## src/rtl/demuxf7_q2_pkg.sv

```systemverilog
// Shared constants for the demuxf7_q2 stream demultiplexer.
package demuxf7_pkg;

  // Depth of each per-output queue.
  localparam int Q_DEPTH = 2;

  // Route encodings: which output queue a beat is steered to.
  localparam logic ROUTE_O0 = 1'b0;
  localparam logic ROUTE_O1 = 1'b1;

endpackage

```

## src/rtl/demuxf7_q2_demux_q2.sv

```systemverilog
// Two-entry FIFO with head output, used once per output stream.
// Head and tail are held in two explicit registers so the head is
// always directly visible without a read-pointer mux.
module demux_q2 import demuxf7_pkg::*; #(
  parameter int WIDTH = 1
) (
  input  logic             i_clk,
  input  logic             i_clr_n,
  input  logic             i_push,
  input  logic             i_pop,
  input  logic [WIDTH-1:0] i_data,
  output logic [WIDTH-1:0] o_head,
  output logic [1:0]       o_count,
  output logic             o_valid
);

  localparam logic [1:0] CNT_MAX = 2'(Q_DEPTH);

  logic [WIDTH-1:0] r_head;
  logic [WIDTH-1:0] r_tail;
  logic [1:0]       r_count;
  logic             w_pop;
  logic             w_push;

  // Qualify requests: never pop an empty queue, never overfill a full one.
  always_comb begin
    w_pop  = i_pop && (r_count != 2'd0);
    w_push = i_push && ((r_count < CNT_MAX) || w_pop);
  end

  // Queue storage and occupancy update.
  always_ff @(posedge i_clk or negedge i_clr_n) begin
    if (!i_clr_n) begin
      r_head  <= '0;
      r_tail  <= '0;
      r_count <= 2'd0;
    end else begin
      unique case ({w_push, w_pop})
        2'b10: begin
          if (r_count == 2'd0) r_head <= i_data;
          else                 r_tail <= i_data;
          r_count <= r_count + 2'd1;
        end
        2'b01: begin
          r_head  <= r_tail;
          r_count <= r_count - 2'd1;
        end
        2'b11: begin
          // Occupancy unchanged; the incoming beat fills the slot just vacated.
          if (r_count == 2'd1) begin
            r_head <= i_data;
          end else begin
            r_head <= r_tail;
            r_tail <= i_data;
          end
        end
        default: ;
      endcase
    end
  end

  assign o_head  = r_head;
  assign o_count = r_count;
  assign o_valid = (r_count != 2'd0);

endmodule

```

## src/rtl/demuxf7_q2.sv

```systemverilog
// Registered 1-to-2 stream demultiplexer. Each output owns a 2-entry
// queue; the top level only picks the route, produces IREADY and keeps
// the AUTO-mode alternating phase.
module demuxf7_q2 import demuxf7_pkg::*; #(
  parameter int   WIDTH      = 1,
  parameter logic INIT_PHASE = 1'b0
) (
  input  logic             C,
  input  logic             CLR_N,
  input  logic [WIDTH-1:0] I,
  input  logic             S,
  input  logic             AUTO,
  input  logic             IVALID,
  output logic             IREADY,
  output logic [WIDTH-1:0] O0,
  output logic [WIDTH-1:0] O1,
  output logic             O0VALID,
  output logic             O1VALID,
  input  logic             O0READY,
  input  logic             O1READY,
  output logic             PHASE
);

  localparam logic [1:0] CNT_MAX = 2'(Q_DEPTH);

  logic       r_phase;
  logic       w_route;
  logic [1:0] w_count0;
  logic [1:0] w_count1;
  logic [1:0] w_count_sel;
  logic       w_accept;
  logic       w_push0;
  logic       w_push1;
  logic       w_pop0;
  logic       w_pop1;

  // Route selection and ready: ready depends only on the selected queue's
  // registered occupancy, never on IVALID or the consumers' ready.
  always_comb begin
    w_route     = AUTO ? r_phase : S;
    w_count_sel = (w_route == ROUTE_O1) ? w_count1 : w_count0;
    IREADY      = CLR_N && (w_count_sel < CNT_MAX);
    w_accept    = IVALID && IREADY;
    w_push0     = w_accept && (w_route == ROUTE_O0);
    w_push1     = w_accept && (w_route == ROUTE_O1);
    w_pop0      = O0VALID && O0READY;
    w_pop1      = O1VALID && O1READY;
  end

  // AUTO-mode phase advances once per accepted beat; AUTO=0 freezes it.
  always_ff @(posedge C or negedge CLR_N) begin
    if (!CLR_N) begin
      r_phase <= INIT_PHASE;
    end else if (w_accept && AUTO) begin
      r_phase <= ~r_phase;
    end
  end

  assign PHASE = r_phase;

  demux_q2 #(.WIDTH(WIDTH)) u_q0 (
    .i_clk   (C),
    .i_clr_n (CLR_N),
    .i_push  (w_push0),
    .i_pop   (w_pop0),
    .i_data  (I),
    .o_head  (O0),
    .o_count (w_count0),
    .o_valid (O0VALID)
  );

  demux_q2 #(.WIDTH(WIDTH)) u_q1 (
    .i_clk   (C),
    .i_clr_n (CLR_N),
    .i_push  (w_push1),
    .i_pop   (w_pop1),
    .i_data  (I),
    .o_head  (O1),
    .o_count (w_count1),
    .o_valid (O1VALID)
  );

endmodule

```

## config.mk

```make
export PLATFORM = ihp-sg13g2
export DESIGN_NAME = demuxf7_q2
export DESIGN_NICKNAME = d
export VERILOG_FILES = /design/src/rtl/demuxf7_q2_pkg.sv /design/src/rtl/demuxf7_q2_demux_q2.sv /design/src/rtl/demuxf7_q2.sv
export SDC_FILE = /design/constraint.sdc
export NUM_CORES = 1
export LEC_CHECK = 0
export BUFFER_PORTS_ARGS = -buffer_cell sg13g2_buf_2
export CAP_MARGIN = 5
export CORE_AREA = 18 18 81 84
export DETAILED_ROUTE_END_ITERATION = 10
export DIE_AREA = 0 0 99 102
export GPL_TIMING_DRIVEN = 1
export HOLD_SLACK_MARGIN = 0.05
export SYNTH_ARGS = -nofsm -noshare
export SYNTH_HDL_FRONTEND = slang
export SYNTH_HIERARCHICAL = 1
export SYNTH_SLANG_ARGS = --single-unit
```

## constraint.sdc

```tcl
create_clock -name C -period 1.7 [get_ports C]
set_input_delay 0.34 -clock C [delete_from_list [all_inputs] [get_ports C]]
set_output_delay 0.34 -clock C [all_outputs]
set_load 0.03 [all_outputs]
```

# After elaboration in Yosys (flattened, before gate mapping)
# Index checks and enable logic that the tools add are counted.
[word_totals]
ff_bits = 9
elab_cells = 73
inputBits = 8
out_inout_bits = 6
[op_classes]
reduce_logical = 27
bitwise = 2
n_lt_le_gt_ge = 3
addsub = 4
n_eq_ne = 14
mux = 16
[op_table]
columns = ["cell", "n"]
rows = [
  ["2-bit nonzero test", 6],
  ["1-bit logical AND", 11],
  ["1-bit 2-to-1 mux", 9],
  ["2-bit by 1-bit equality test with 1-bit output (second input constant)", 4],
  ["2-bit equality test (second input constant)", 4],
  ["2-bit != test (second input constant)", 4],
  ["2-bit one-hot mux with 2 select lines", 2],
  ["2-bit < comparator (second input constant)", 3],
  ["1-bit one-hot mux with 3 select lines", 2],
  ["3-bit AND reduction", 2],
  ["3-bit nonzero test", 2],
  ["2-bit by 1-bit adder with 2-bit output (second input constant)", 2],
  ["2-bit zero test", 2],
  ["2-bit by 1-bit != test with 1-bit output (second input constant)", 2],
  ["1-bit one-hot mux with 2 select lines", 2],
  ["2-bit AND reduction", 2],
  ["2-bit by 1-bit subtractor with 2-bit output (second input constant)", 2],
  ["1-bit logical OR", 2],
  ["2-bit 2-to-1 mux", 1],
  ["1-bit NOT", 2],
]

# Logic depth before layout (Yosys ltp)
# Gate-level depths: netlist of run 1.
[logic_depth]
depth_word = 10
depth_mapped = 6
ltp_nobuf = 6

# By module
# Netlist of run 1, hierarchy kept.
[by_module_without_submodules]
columns = ["module", "cells_each", "area_per_inst_um2", "seq_area_each_um2", "instances"]
rows = [
  ["demux_q2", 30, 475.4, 196.0, 2],
  ["demuxf7_q2", 14, 185.1, 49.0, 1],
]

# Worst setup path after synthesis of run 1
# OpenSTA, ideal clock, no wires.
[synth_path]
path_kind = "input to register"
startpoint = "input AUTO"
endpoint = "register u_q0.r_count[0], in the netlist u_q0/o_count[0]"
path_buffers = 0
setup_slack_ns = 0.366
t_required_ns = 1.578
t_arrival_ns = 1.212
cell_stages = 5
cell_sequence = "mux2_2 > nor3_1 > nor2b_1 > a21oi_1 > mux2_1"
[synth_via]
elab_chain_cells = 9
elab_cells_between_ends = 12
cone_classes = "order compare (1); eq/ne (2); mux (3); bitwise (1); reduce/logical (5)"
[synth_lines]
columns = ["element", "line_no", "text"]
rows = [
  ["from (decl)", "demuxf7_q2.sv:12", "input logic AUTO,"],
  ["1-bit 2-to-1 mux (*)", "demuxf7_q2.sv:40", "w_route = AUTO ? r_phase : S;"],
  ["2-bit 2-to-1 mux", "demuxf7_q2.sv:41", "w_count_sel = (w_route == ROUTE_O1) ? w_count1 : w_count0;"],
  ["2-bit < comparator", "demuxf7_q2.sv:42", "IREADY = CLR_N && (w_count_sel < CNT_MAX);"],
  ["1-bit logical AND", "demuxf7_q2.sv:42", ""],
  ["1-bit logical AND", "demuxf7_q2.sv:43", "w_accept = IVALID && IREADY;"],
  ["1-bit logical AND (*)", "demuxf7_q2.sv:44", "w_push0 = w_accept && (w_route == ROUTE_O0);"],
  ["named net w_push0", "demuxf7_q2.sv:32", "logic w_push0;"],
  ["1-bit logical AND (*)", "demuxf7_q2_demux_q2.sv:28", "w_push = i_push && ((r_count < CNT_MAX) || w_pop);"],
  ["2-bit by 1-bit equality test with 1-bit output / 2-bit equality test (equally long branches)", "demuxf7_q2_demux_q2.sv:38", "unique case ({w_push, w_pop})"],
  ["2-bit one-hot mux with 2 select lines / 2-bit nonzero test (equally long branches)", "n/a", ""],
  ["to (signal assigned)", "demuxf7_q2_demux_q2.sv:42", "r_count <= r_count + 2'd1;"],
  ["to (signal assigned)", "demuxf7_q2_demux_q2.sv:46", "r_count <= r_count - 2'd1;"],
  ["to (decl)", "demuxf7_q2_demux_q2.sv:21", "logic [1:0] r_count;"],
]
# The timed path passes the listed nets; every way through them passes the cells marked *.
# A chain may end at the register's enable or synchronous reset.

# Final worst setup path of run 1
[layout_path]
startpoint = "input AUTO"
endpoint = "output IREADY"
[layout_via]
elab_chain_cells = 4
[layout_lines]
columns = ["element", "line_no", "text"]
rows = [
  ["1-bit 2-to-1 mux", "demuxf7_q2.sv:40", ""],
  ["2-bit 2-to-1 mux", "demuxf7_q2.sv:41", ""],
  ["2-bit < comparator", "demuxf7_q2.sv:42", ""],
  ["1-bit logical AND", "demuxf7_q2.sv:42", ""],
  ["to (decl)", "demuxf7_q2.sv:14", "output logic IREADY,"],
]
# Every way passes these cells.

==> results of run 1 <==
registers in the layout, summed over array words and instances, names as in the netlist:
register	flops
u_q1/o_head	1
u_q0/o_head	1
PHASE	1
u_q1/r_tail	1
u_q0/o_count	2
u_q1/o_count	2
u_q0/r_tail	1
cells by family after synthesis:
group           count (synthesis)  synth area share
simple gates                   33             0.288
flops                           9             0.388
buf+inv                         7            0.0335
compound gates                 17             0.158
mux                             8             0.133
layout make-up:
class,instances,area share
Timing Repair Buffer,18,0.117
Sequential cell,9,0.333
Clock inverter,1,0.00412
Inverter,7,0.0288
Multi-Input combinational cell,58,0.497
Clock buffer,3,0.0206
worst paths after layout:
kind,from,endpoint,cells after the start
worst max-delay path,AUTO,IREADY,5
worst min-delay path,PHASE$_DFFE_PN0P_,PHASE$_DFFE_PN0P_,2
worst max register to register,PHASE$_DFFE_PN0P_,u_q0/o_head$_DFFE_PN0P_,6
worst min register to register,PHASE$_DFFE_PN0P_,PHASE$_DFFE_PN0P_,2
max in group asynchronous,CLR_N,u_q1/o_count[1]$_DFFE_PN0P_,2
min in group asynchronous,CLR_N,u_q0/o_head$_DFFE_PN0P_,1
cells in the final DEF (no fill, tap or decap):
| cell | count |
|---|---|
| and2_1 | 4 |
| a21o_1 | 4 |
| nor2b_1 | 4 |
| nand4_1 | 2 |
| a221oi_1 | 2 |
| buf_1 | 5 |
| mux2_1 | 5 |
| nor3_1 | 5 |
| nand2_2 | 2 |
| a21oi_1 | 6 |
| inv_1 | 8 |
| mux2_2 | 3 |
| nor2_1 | 2 |
| nand2b_1 | 3 |
| nand3b_1 | 2 |
| nand2_1 | 1 |
| dfrbpq_1 | 9 |
| o21ai_1 | 5 |
| nand3_1 | 3 |
| nor2b_2 | 5 |
| buf_2 | 16 |
per-stage QoR:
step                      total power, uW  cell area [um2]
after detailed placement              958             1290
after global routing                 1100             1320
final                                1040             1320
after global placement                940             1290
after CTS                            1040             1320
after floorplan                       816             1140
metal layers:
metal,vias to the layer above,wire length [um],share of wire
Metal5,-,0,0
Metal2,273,1270,0.56
Metal1,312,-,-
Metal3,14,912,0.40
Metal4,0,72,0.032
worst max-delay path: stages:
cell	delay, ns
buf_2	0.06
mux2_2	0.19
mux2_1	0.14
nor2b_2	0.05
buf_2	0.11
power groups by stage:
stage	registers, uW	logic (uW)	clock network [uW]
global placement	471	468	0
global route	482	524	97.2
detailed placement	474	484	0
floorplan	504	311	0
finish	470	479	87.5
CTS	470	484	88.9
==> impl_metrics.csv, run 1 <==
group,metric,value,unit
outcome,run_status,"complete, no violations",
die,overall_die_width,99,um
yosys,synth_top_cell_area_share,0.388,
global_routing,first_pass_grt_wire_length,3630,um
detailed_routing,wl_per_cell,23.5,um
detailed_routing,routed-via-count,599,
global_routing,grt_overflow_total,0,
yosys,synthesis.area,1140,um2
critical_path,crit_path_max_fanout,3,
yosys,ys_seq_elements,9,
critical_path,end_kind,"primary output",
yosys,synth.yosys.warnings,5,
die,full_die_area,10100,um2
yosys,yosys.cell_types.count,19,
yosys,seq_total_area_yosys,0.388,
yosys,yosys.area.top_type,"dfrbpq_1",
sta,fin_crit,1.23,ns
yosys,synth_cells,74,
clock_tree,cts_hold_repair.buffers,0,
global_routing,grt_antenna_before_repair,0,
die,placement_rows,17,
layout,synthToLayoutAreaGrowth,16.5,%
layout,final_core_utilization,0.330,
yosys,postSynthNetCount,82,
detailed_routing,route.detailed.drc,0,
sta,drv_fanout,0,
sta,report.final.hold_viol_count,0,
critical_path,crit_required,1.36,ns
hold_path,holdCritPathClass,"register to register",
clock_tree,worst_skew_pair.late_latency,0.16,ns
place,final_weighted_congestion_of_routability_driven_global_placement,0.472,
global_routing,grt_usage,0.0318,
yosys,yosysMostFrequentCell,"dfrbpq_1",
sta,relSlewSlack,0.934,
layout,multi_input_comb_area,657,um2
die,tapcell.inserted,0,
detailed_routing,detail_route.vias_per_cell,6.24,
clock_tree,clock_sink_count,9,
yosys,synthesis.area_per_instance,15.3,um2
die,initial_cell_density_of_the_core,0.283,
place,buffer_ports.inserted,13,
global_routing,globalRoutemetal4Util,0,
sta,worst_slack,0.467,ns
power_and_ir_drop,vdd_drop_max,3080,uV
critical_path,regToRegSetupSlack,0.55,ns
detailed_routing,detail_route.wirelength,2260,um
sta,tightestPinTransition,0.167,ns
sta,setup-tns-final,0,ns
clock_tree,cts-htree-levels,1,
yosys,synth_ff_type,"dfrbpq_1",
clock_tree,cts_tree,"built",
detailed_routing,antenna_left,0,
sta,final_cycle_utilization_of_the_critical_path,0.725,
run,max_cap_viol_count,0,
sta,setup-violations-final,0,
sta,whs,0.336,ns
clock_tree,cts.path.max_buffers,2,
power_and_ir_drop,intPower,675,uW
sta,finClkSkew,0.0122,ns
clock_tree,inserted_clock_buffers,3,
global_routing,groute.layer.metal2.usage,0.0874,
critical_path,setup_cp_type,"primary input to primary output",
clock_tree,postCtsSetupRepairBufs,0,
detailed_routing,initialDrtViolationCount,57,
power_and_ir_drop,power.share.combinational,0.462,
yosys,synth_area_leaders,"dfrbpq_1 (39%), mux2_1 (8.0%), nor2b_2 (5.6%)",
sta,fmax,0.811,GHz
global_routing,pin_count_of_the_biggest_net_entering_global_routing,9,
place,numPlacedInstances,92,
layout,drive_above_1_share,0.271,
layout,antenna-diode-count,0,
power_and_ir_drop,power_leakage,0.173,uW
power_and_ir_drop,clockPowerShare,0.084,
place,pre_cts_slack,0.316,ns
layout,design.final.nets,105,
detailed_routing,drt-pass1-iter-count,4,
clock_tree,cts.clk_slew.worst_paths,0.05,ns
power_and_ir_drop,p_sw,362,uW
global_routing,grt_pass1_vias,579,
power_and_ir_drop,power.share.sequential,0.454,
global_routing,grt_busiest_layer,"Metal2",
clock_tree,cts.root.buffer_cell,"buf_2",
sta,rsz0062_at_grt,"false",
global_routing,use_metal3,0.0442,
critical_path,cp-start-kind,"primary input",
layout,stdcell_count,96,
power_and_ir_drop,powerDensity,784,nW/um2
place,place_hpwl,1790,um
sta,timing.final.max_slew_violations,0,
die,design.portCount,14,
critical_path,crit_arrival,0.89,ns
die,die_h,102,um
layout,nFillCells,272,
power_and_ir_drop,power_switching_share,0.349,
die,placeableCoreArea,4010,um2
clock_tree,cts_resized,0,
layout,final-seq-area,441,um2
yosys,ys_top_cells_by_count,"dfrbpq_1 (9), inv_1 (7), a21oi_1 (6)",
Note: power is estimated with default switching activity, not from simulation.
==> run 2: changes to the inputs <==
==> constraint.sdc (replaced) <==
create_clock -name C -period 1.1 [get_ports C]
set_input_delay 0.22 -clock C [delete_from_list [all_inputs] [get_ports C]]
set_output_delay 0.22 -clock C [all_outputs]
set_load 0.03 [all_outputs]
==> impl_metrics.csv, run 2 (synthesis results as in run 1) <==
group,metric,value,unit
outcome,run_status,"complete, no violations",
clock_tree,cts.root.buffer_cell,"buf_2",
detailed_routing,route.detailed.drc,0,
clock_tree,cts-htree-levels,1,
layout,antenna-diode-count,0,
global_routing,grt_usage,0.0355,
sta,drv_fanout,0,
clock_tree,cts.clk_slew.worst_paths,0.06,ns
critical_path,cp-start-kind,"register",
place,buffer_ports.inserted,13,
sta,final_cycle_utilization_of_the_critical_path,0.941,
critical_path,cell_family_with_the_largest_share_of_critical_path_delay,"multiplexers",
sta,fin_crit,1.03,ns
die,placeableCoreArea,4010,um2
power_and_ir_drop,vdd_drop_max,7020,uV
global_routing,grt_antenna_before_repair,0,
sta,setup-violations-final,0,
hold_path,worst_hold_startpoint,"IVALID",
die,initial_cell_density_of_the_core,0.283,
detailed_routing,detail_route.vias_per_cell,5.61,
clock_tree,cts_hold_repair.buffers,0,
hold_path,holdCritPathClass,"primary input to register",
detailed_routing,wl_per_cell,20.9,um
global_routing,first_pass_grt_wire_length,3900,um
sta,setup-tns-final,0,ns
clock_tree,worst_skew_pair.late_latency,0.16,ns
clock_tree,cts.path.max_buffers,2,
place,final_weighted_congestion_of_routability_driven_global_placement,0.478,
clock_tree,clock_sink_count,9,
sta,relSlewSlack,0.924,
clock_tree,cts_tree,"built",
sta,fmax,0.966,GHz
critical_path,path_depth,4,
critical_path,crit_path_cell_trace,"mux2_2, mux2_1, nor2b_2, buf_4",
clock_tree,inserted_clock_buffers,3,
power_and_ir_drop,finalPower,1680,uW
global_routing,grt_overflow_total,0,
die,die_h,102,um
sta,rsz0062_at_grt,"false",
layout,drive_above_1_share,0.312,
hold_path,holdPathStages,4,
layout,layout_common_cells,"buf_1 (16), buf_2 (15), inv_1 (8)",
sta,finClkSkew,0.00411,ns
layout,final_common_cell,"buf_1",
critical_path,regToRegSetupSlack,0.08,ns
place,numPlacedInstances,103,
critical_path,worstPathBufferInverterCount,1,
power_and_ir_drop,powerDensity,1140,nW/um2
critical_path,crit_required,0.88,ns
die,tapcell.inserted,0,
detailed_routing,detail_route.wirelength,2280,um
sta,report.final.hold_viol_count,0,
critical_path,end_kind,"primary output",
die,design.portCount,14,
critical_path,crit_arrival,0.81,ns
hold_path,worstHoldEndpoint,"PHASE$_DFFE_PN0P_",
layout,stdcell_count,109,
layout,multi_input_comb_area,675,um2
layout,final-seq-area,445,um2
die,full_die_area,10100,um2
layout,synthToLayoutAreaGrowth,30.0,%
critical_path,crit_path_max_fanout,3,
critical_path,max_stage_delay,0.20,ns
critical_path,setup_cp_type,"register to primary output",
critical_path,r2r_start,"PHASE$_DFFE_PN0P_",
sta,timing.final.max_slew_violations,0,
layout,nFillCells,275,
global_routing,grt_pass1_vias,633,
detailed_routing,drt-pass1-iter-count,4,
critical_path,worst_path_max_delay_cell,"dfrbpq_2",
detailed_routing,routed-via-count,611,
sta,tightestPinTransition,0.190,ns
power_and_ir_drop,power_leakage,0.163,uW
detailed_routing,initialDrtViolationCount,57,
critical_path,timing.reg2reg.worst_path_depth,6,
place,place_hpwl,1850,um
run,max_cap_viol_count,0,
die,placement_rows,17,
layout,design.final.nets,118,
critical_path,worstReg2RegEnd,"u_q0/o_head$_DFFE_PN0P_",
die,overall_die_width,99,um
detailed_routing,antenna_left,0,
global_routing,pin_count_of_the_biggest_net_entering_global_routing,9,
sta,whs,0.310,ns
==> run 2: cell types whose count changed in the layout (fill, tap and decap cells not counted), sizes merged <==
cell	previous run	this run
buf	21	34
==> run 2: metrics by stage <==
stage | cell area, um2 | utilization | worst slack (ns)
final | 1480 | 0.368 | 0.0652
after global routing | 1480 | 0.368 | 0.00286
after CTS | 1460 | 0.363 | 0.0233
after detailed placement | 1420 | 0.355 | -0.0604
after global placement | 1420 | 0.355 | -0.0548
after floorplan | 1160 | - | 0.0179
==> run 2: layout make-up <==
| cell class | count | area share |
|---|---|---|
| repair buffers | 31 | 0.194 |
| inverters | 7 | 0.0258 |
| clock inverters | 1 | 0.00369 |
| multi-input cells | 58 | 0.457 |
| flip-flops and latches | 9 | 0.301 |
| clock buffers | 3 | 0.0184 |
==> run 2: what timing repair did <==
action                     4_1_cts  5_1_grt
resized for setup                0        2
setup endpoints to repair        0        4
setup buffers                    0        2
==> run 2: worst max path at each step <==
stage                                           start                          end  slack (ns)
final                               PHASE$_DFFE_PN0P_                       IREADY        0.07
after global routing                PHASE$_DFFE_PN0P_      u_q0/o_head$_DFFE_PN0P_       0.003
after CTS                           PHASE$_DFFE_PN0P_                       IREADY        0.02
after detailed placement                         AUTO      u_q0/o_head$_DFFE_PN0P_       -0.06
after global placement                           AUTO      u_q0/o_head$_DFFE_PN0P_       -0.05
after floorplan           u_q1/o_count[1]$_DFFE_PN0P_  u_q1/o_count[0]$_DFFE_PN0P_        0.02
==> run 2: routing by layer <==
metal | GRT usage | vias to the layer above | wire length [um]
Metal2 | 0.0959 | 266 | 1270
Metal3 | 0.0505 | 8 | 981
Metal1 | - | 337 | -
Metal5 | 0 | - | 0
Metal4 | 0 | 0 | 32
==> run 2: power breakdown <==
group	total, uW	switching (uW)	internal [uW]
combinational	849	434	415
sequential	703	66.3	637
clock	130	73.2	57.0
==> run 2: worst register-to-register path, delay by kind of cell, from the launching register on <==
family / cells / stage delay (ns)
AOI/OAI and AO/OA: 2 / 0.25
buffers and inverters: 1 / 0.11
DFF: 1 / 0.20
muxes: 1 / 0.15
and+or+nand+nor: 2 / 0.18
==> run 3: changes to the inputs <==
==> constraint.sdc (replaced) <==
create_clock -name C -period 1.1 [get_ports C]
set_input_delay 0.22 -clock C [delete_from_list [all_inputs] [get_ports C]]
set_output_delay 0.22 -clock C [all_outputs]
set_load 0.02 [all_outputs]
==> impl_metrics.csv, run 3 (synthesis results as in run 1) <==
group,metric,value,unit
place,buffer_ports.inserted,13,
sta,relSlewSlack,0.905,
layout,final_core_utilization,0.367,
clock_tree,cts.path.max_buffers,2,
power_and_ir_drop,power.share.combinational,0.488,
clock_tree,worst_skew_pair.late_latency,0.16,ns
sta,fin_crit,1.03,ns
clock_tree,cts_hold_repair.buffers,0,
layout,final-seq-area,443,um2
critical_path,cp-start-kind,"register",
die,placeableCoreArea,4010,um2
clock_tree,postCtsSetupRepairBufs,0,
critical_path,worstReg2RegEnd,"u_q0/o_head$_DFFE_PN0P_",
layout,multi_input_comb_area,679,um2
layout,synthToLayoutAreaGrowth,29.7,%
die,design.portCount,14,
global_routing,grt_antenna_before_repair,0,
power_and_ir_drop,p_sw,540,uW
power_and_ir_drop,finalPower,1640,uW
sta,fmax,0.970,GHz
hold_path,worst_hold_startpoint,"I",
critical_path,setup_cp_type,"register to register",
detailed_routing,wl_per_cell,21.9,um
critical_path,timing.reg2reg.worst_path_depth,6,
clock_tree,cts.clk_slew.worst_paths,0.06,ns
outcome,run_status,"complete, no violations",
detailed_routing,drt-pass1-iter-count,6,
power_and_ir_drop,power_leakage,0.165,uW
global_routing,grt_usage,0.0361,
hold_path,holdCritPathClass,"primary input to register",
critical_path,end_kind,"register",
critical_path,r2r_start,"PHASE$_DFFE_PN0P_",
detailed_routing,detail_route.wirelength,2390,um
clock_tree,cts_resized,0,
layout,layout_common_cells,"buf_2 (16), buf_1 (16), inv_1 (8), dfrbpq_1 (8), a21oi_1 (6)",
detailed_routing,route.detailed.drc,0,
global_routing,first_pass_grt_wire_length,3880,um
global_routing,grt_overflow_total,0,
place,place_hpwl,1870,um
sta,setup-tns-final,0,ns
hold_path,holdPathStages,3,
critical_path,crit_path_max_fanout,8,
detailed_routing,antenna_left,0,
detailed_routing,routed-via-count,615,
clock_tree,cts-htree-levels,1,
clock_tree,inserted_clock_buffers,3,
layout,nFillCells,269,
sta,whs,0.324,ns
power_and_ir_drop,power.share.sequential,0.429,
place,final_weighted_congestion_of_routability_driven_global_placement,0.489,
layout,drive_above_1_share,0.312,
layout,design.final.nets,118,
detailed_routing,initialDrtViolationCount,47,
sta,timing.final.max_slew_violations,0,
die,placement_rows,17,
sta,setup-violations-final,0,
critical_path,crit_arrival,1.06,ns
sta,final_cycle_utilization_of_the_critical_path,0.937,
power_and_ir_drop,powerDensity,1110,nW/um2
global_routing,grt_pass1_vias,608,
critical_path,regToRegSetupSlack,0.07,ns
hold_path,worstHoldEndpoint,"u_q1/o_head$_DFFE_PN0P_",
power_and_ir_drop,intPower,1100,uW
power_and_ir_drop,vdd_drop_max,3630,uV
sta,tightestPinTransition,0.237,ns
power_and_ir_drop,power_switching_share,0.329,
sta,finClkSkew,0.00230,ns
die,overall_die_width,99,um
sta,drv_fanout,0,
clock_tree,cts.root.buffer_cell,"buf_2",
die,initial_cell_density_of_the_core,0.283,
layout,antenna-diode-count,0,
sta,report.final.hold_viol_count,0,
run,max_cap_viol_count,0,
clock_tree,cts_tree,"built",
global_routing,pin_count_of_the_biggest_net_entering_global_routing,9,
die,die_h,102,um
power_and_ir_drop,clockPowerShare,0.083,
clock_tree,clock_sink_count,9,
die,tapcell.inserted,0,
sta,rsz0062_at_grt,"false",
detailed_routing,detail_route.vias_per_cell,5.64,
critical_path,crit_required,1.13,ns
die,full_die_area,10100,um2
-- run 3: changes by cell type in the layout (fill, tap and decap cells not counted) --
cell      previous run  this run
buf_2               15        16
buf_4                1         0
dfrbpq_1             7         8
dfrbpq_2             2         1
nor2_1               2         1
nor2_2               0         1
-- run 3: worst max-delay path, stage by stage (launching register included) --
cell and delay, ns:
dfrbpq_2 0.20, mux2_2 0.15, nor3_2 0.12, buf_8 0.11, nand2_2 0.05, a21o_1 0.13
a221oi_1 0.14
-- run 3: routing by layer --
metal / vias to the layer above / global-route usage / wire length, um
Metal3: 22 / 0.0472 / 839
Metal1: 338 / - / -
Metal4: 0 / 0 / 80
Metal2: 255 / 0.103 / 1470
Metal5: - / 0 / 0
-- run 3: stage by stage --
| step | instances | setup slack (ns) | area, um2 |
|---|---|---|---|
| floorplan | 74 | 0.0118 | 1150 |
| global placement | 105 | -0.0567 | 1430 |
| detailed placement | 105 | -0.0731 | 1430 |
| CTS | 109 | 0.0248 | 1460 |
| global route | 109 | 0.000936 | 1470 |
| finish | 109 | 0.0692 | 1470 |
-- run 3: layout make-up --
cell class,instances,area share
clock buffer,3,0.0185
clock inverter,1,0.00369
inverter,7,0.0259
multi-input combinational,58,0.461
sequential,9,0.300
timing repair buffer,31,0.191
-- run 3: worst max path at each step --
stage	startpoint	to	slack [ns]
after floorplan	PHASE$_DFFE_PN0P_	u_q1/o_count[0]$_DFFE_PN0P_	0.01
after global placement	AUTO	u_q0/o_head$_DFFE_PN0P_	-0.06
after detailed placement	AUTO	u_q0/o_head$_DFFE_PN0P_	-0.07
after CTS	PHASE$_DFFE_PN0P_	u_q0/o_head$_DFFE_PN0P_	0.02
after global routing	PHASE$_DFFE_PN0P_	u_q0/o_head$_DFFE_PN0P_	0.0009
final	PHASE$_DFFE_PN0P_	u_q0/o_head$_DFFE_PN0P_	0.07
-- run 3: power by group through the flow --
stage               Combinational [uW]  Clock [uW]  Sequential [uW]
global placement                   775           0              703
floorplan                          465           0              764
CTS                                802         145              701
detailed placement                 799           0              710
global route                       884         165              719
finish                             801         136              705
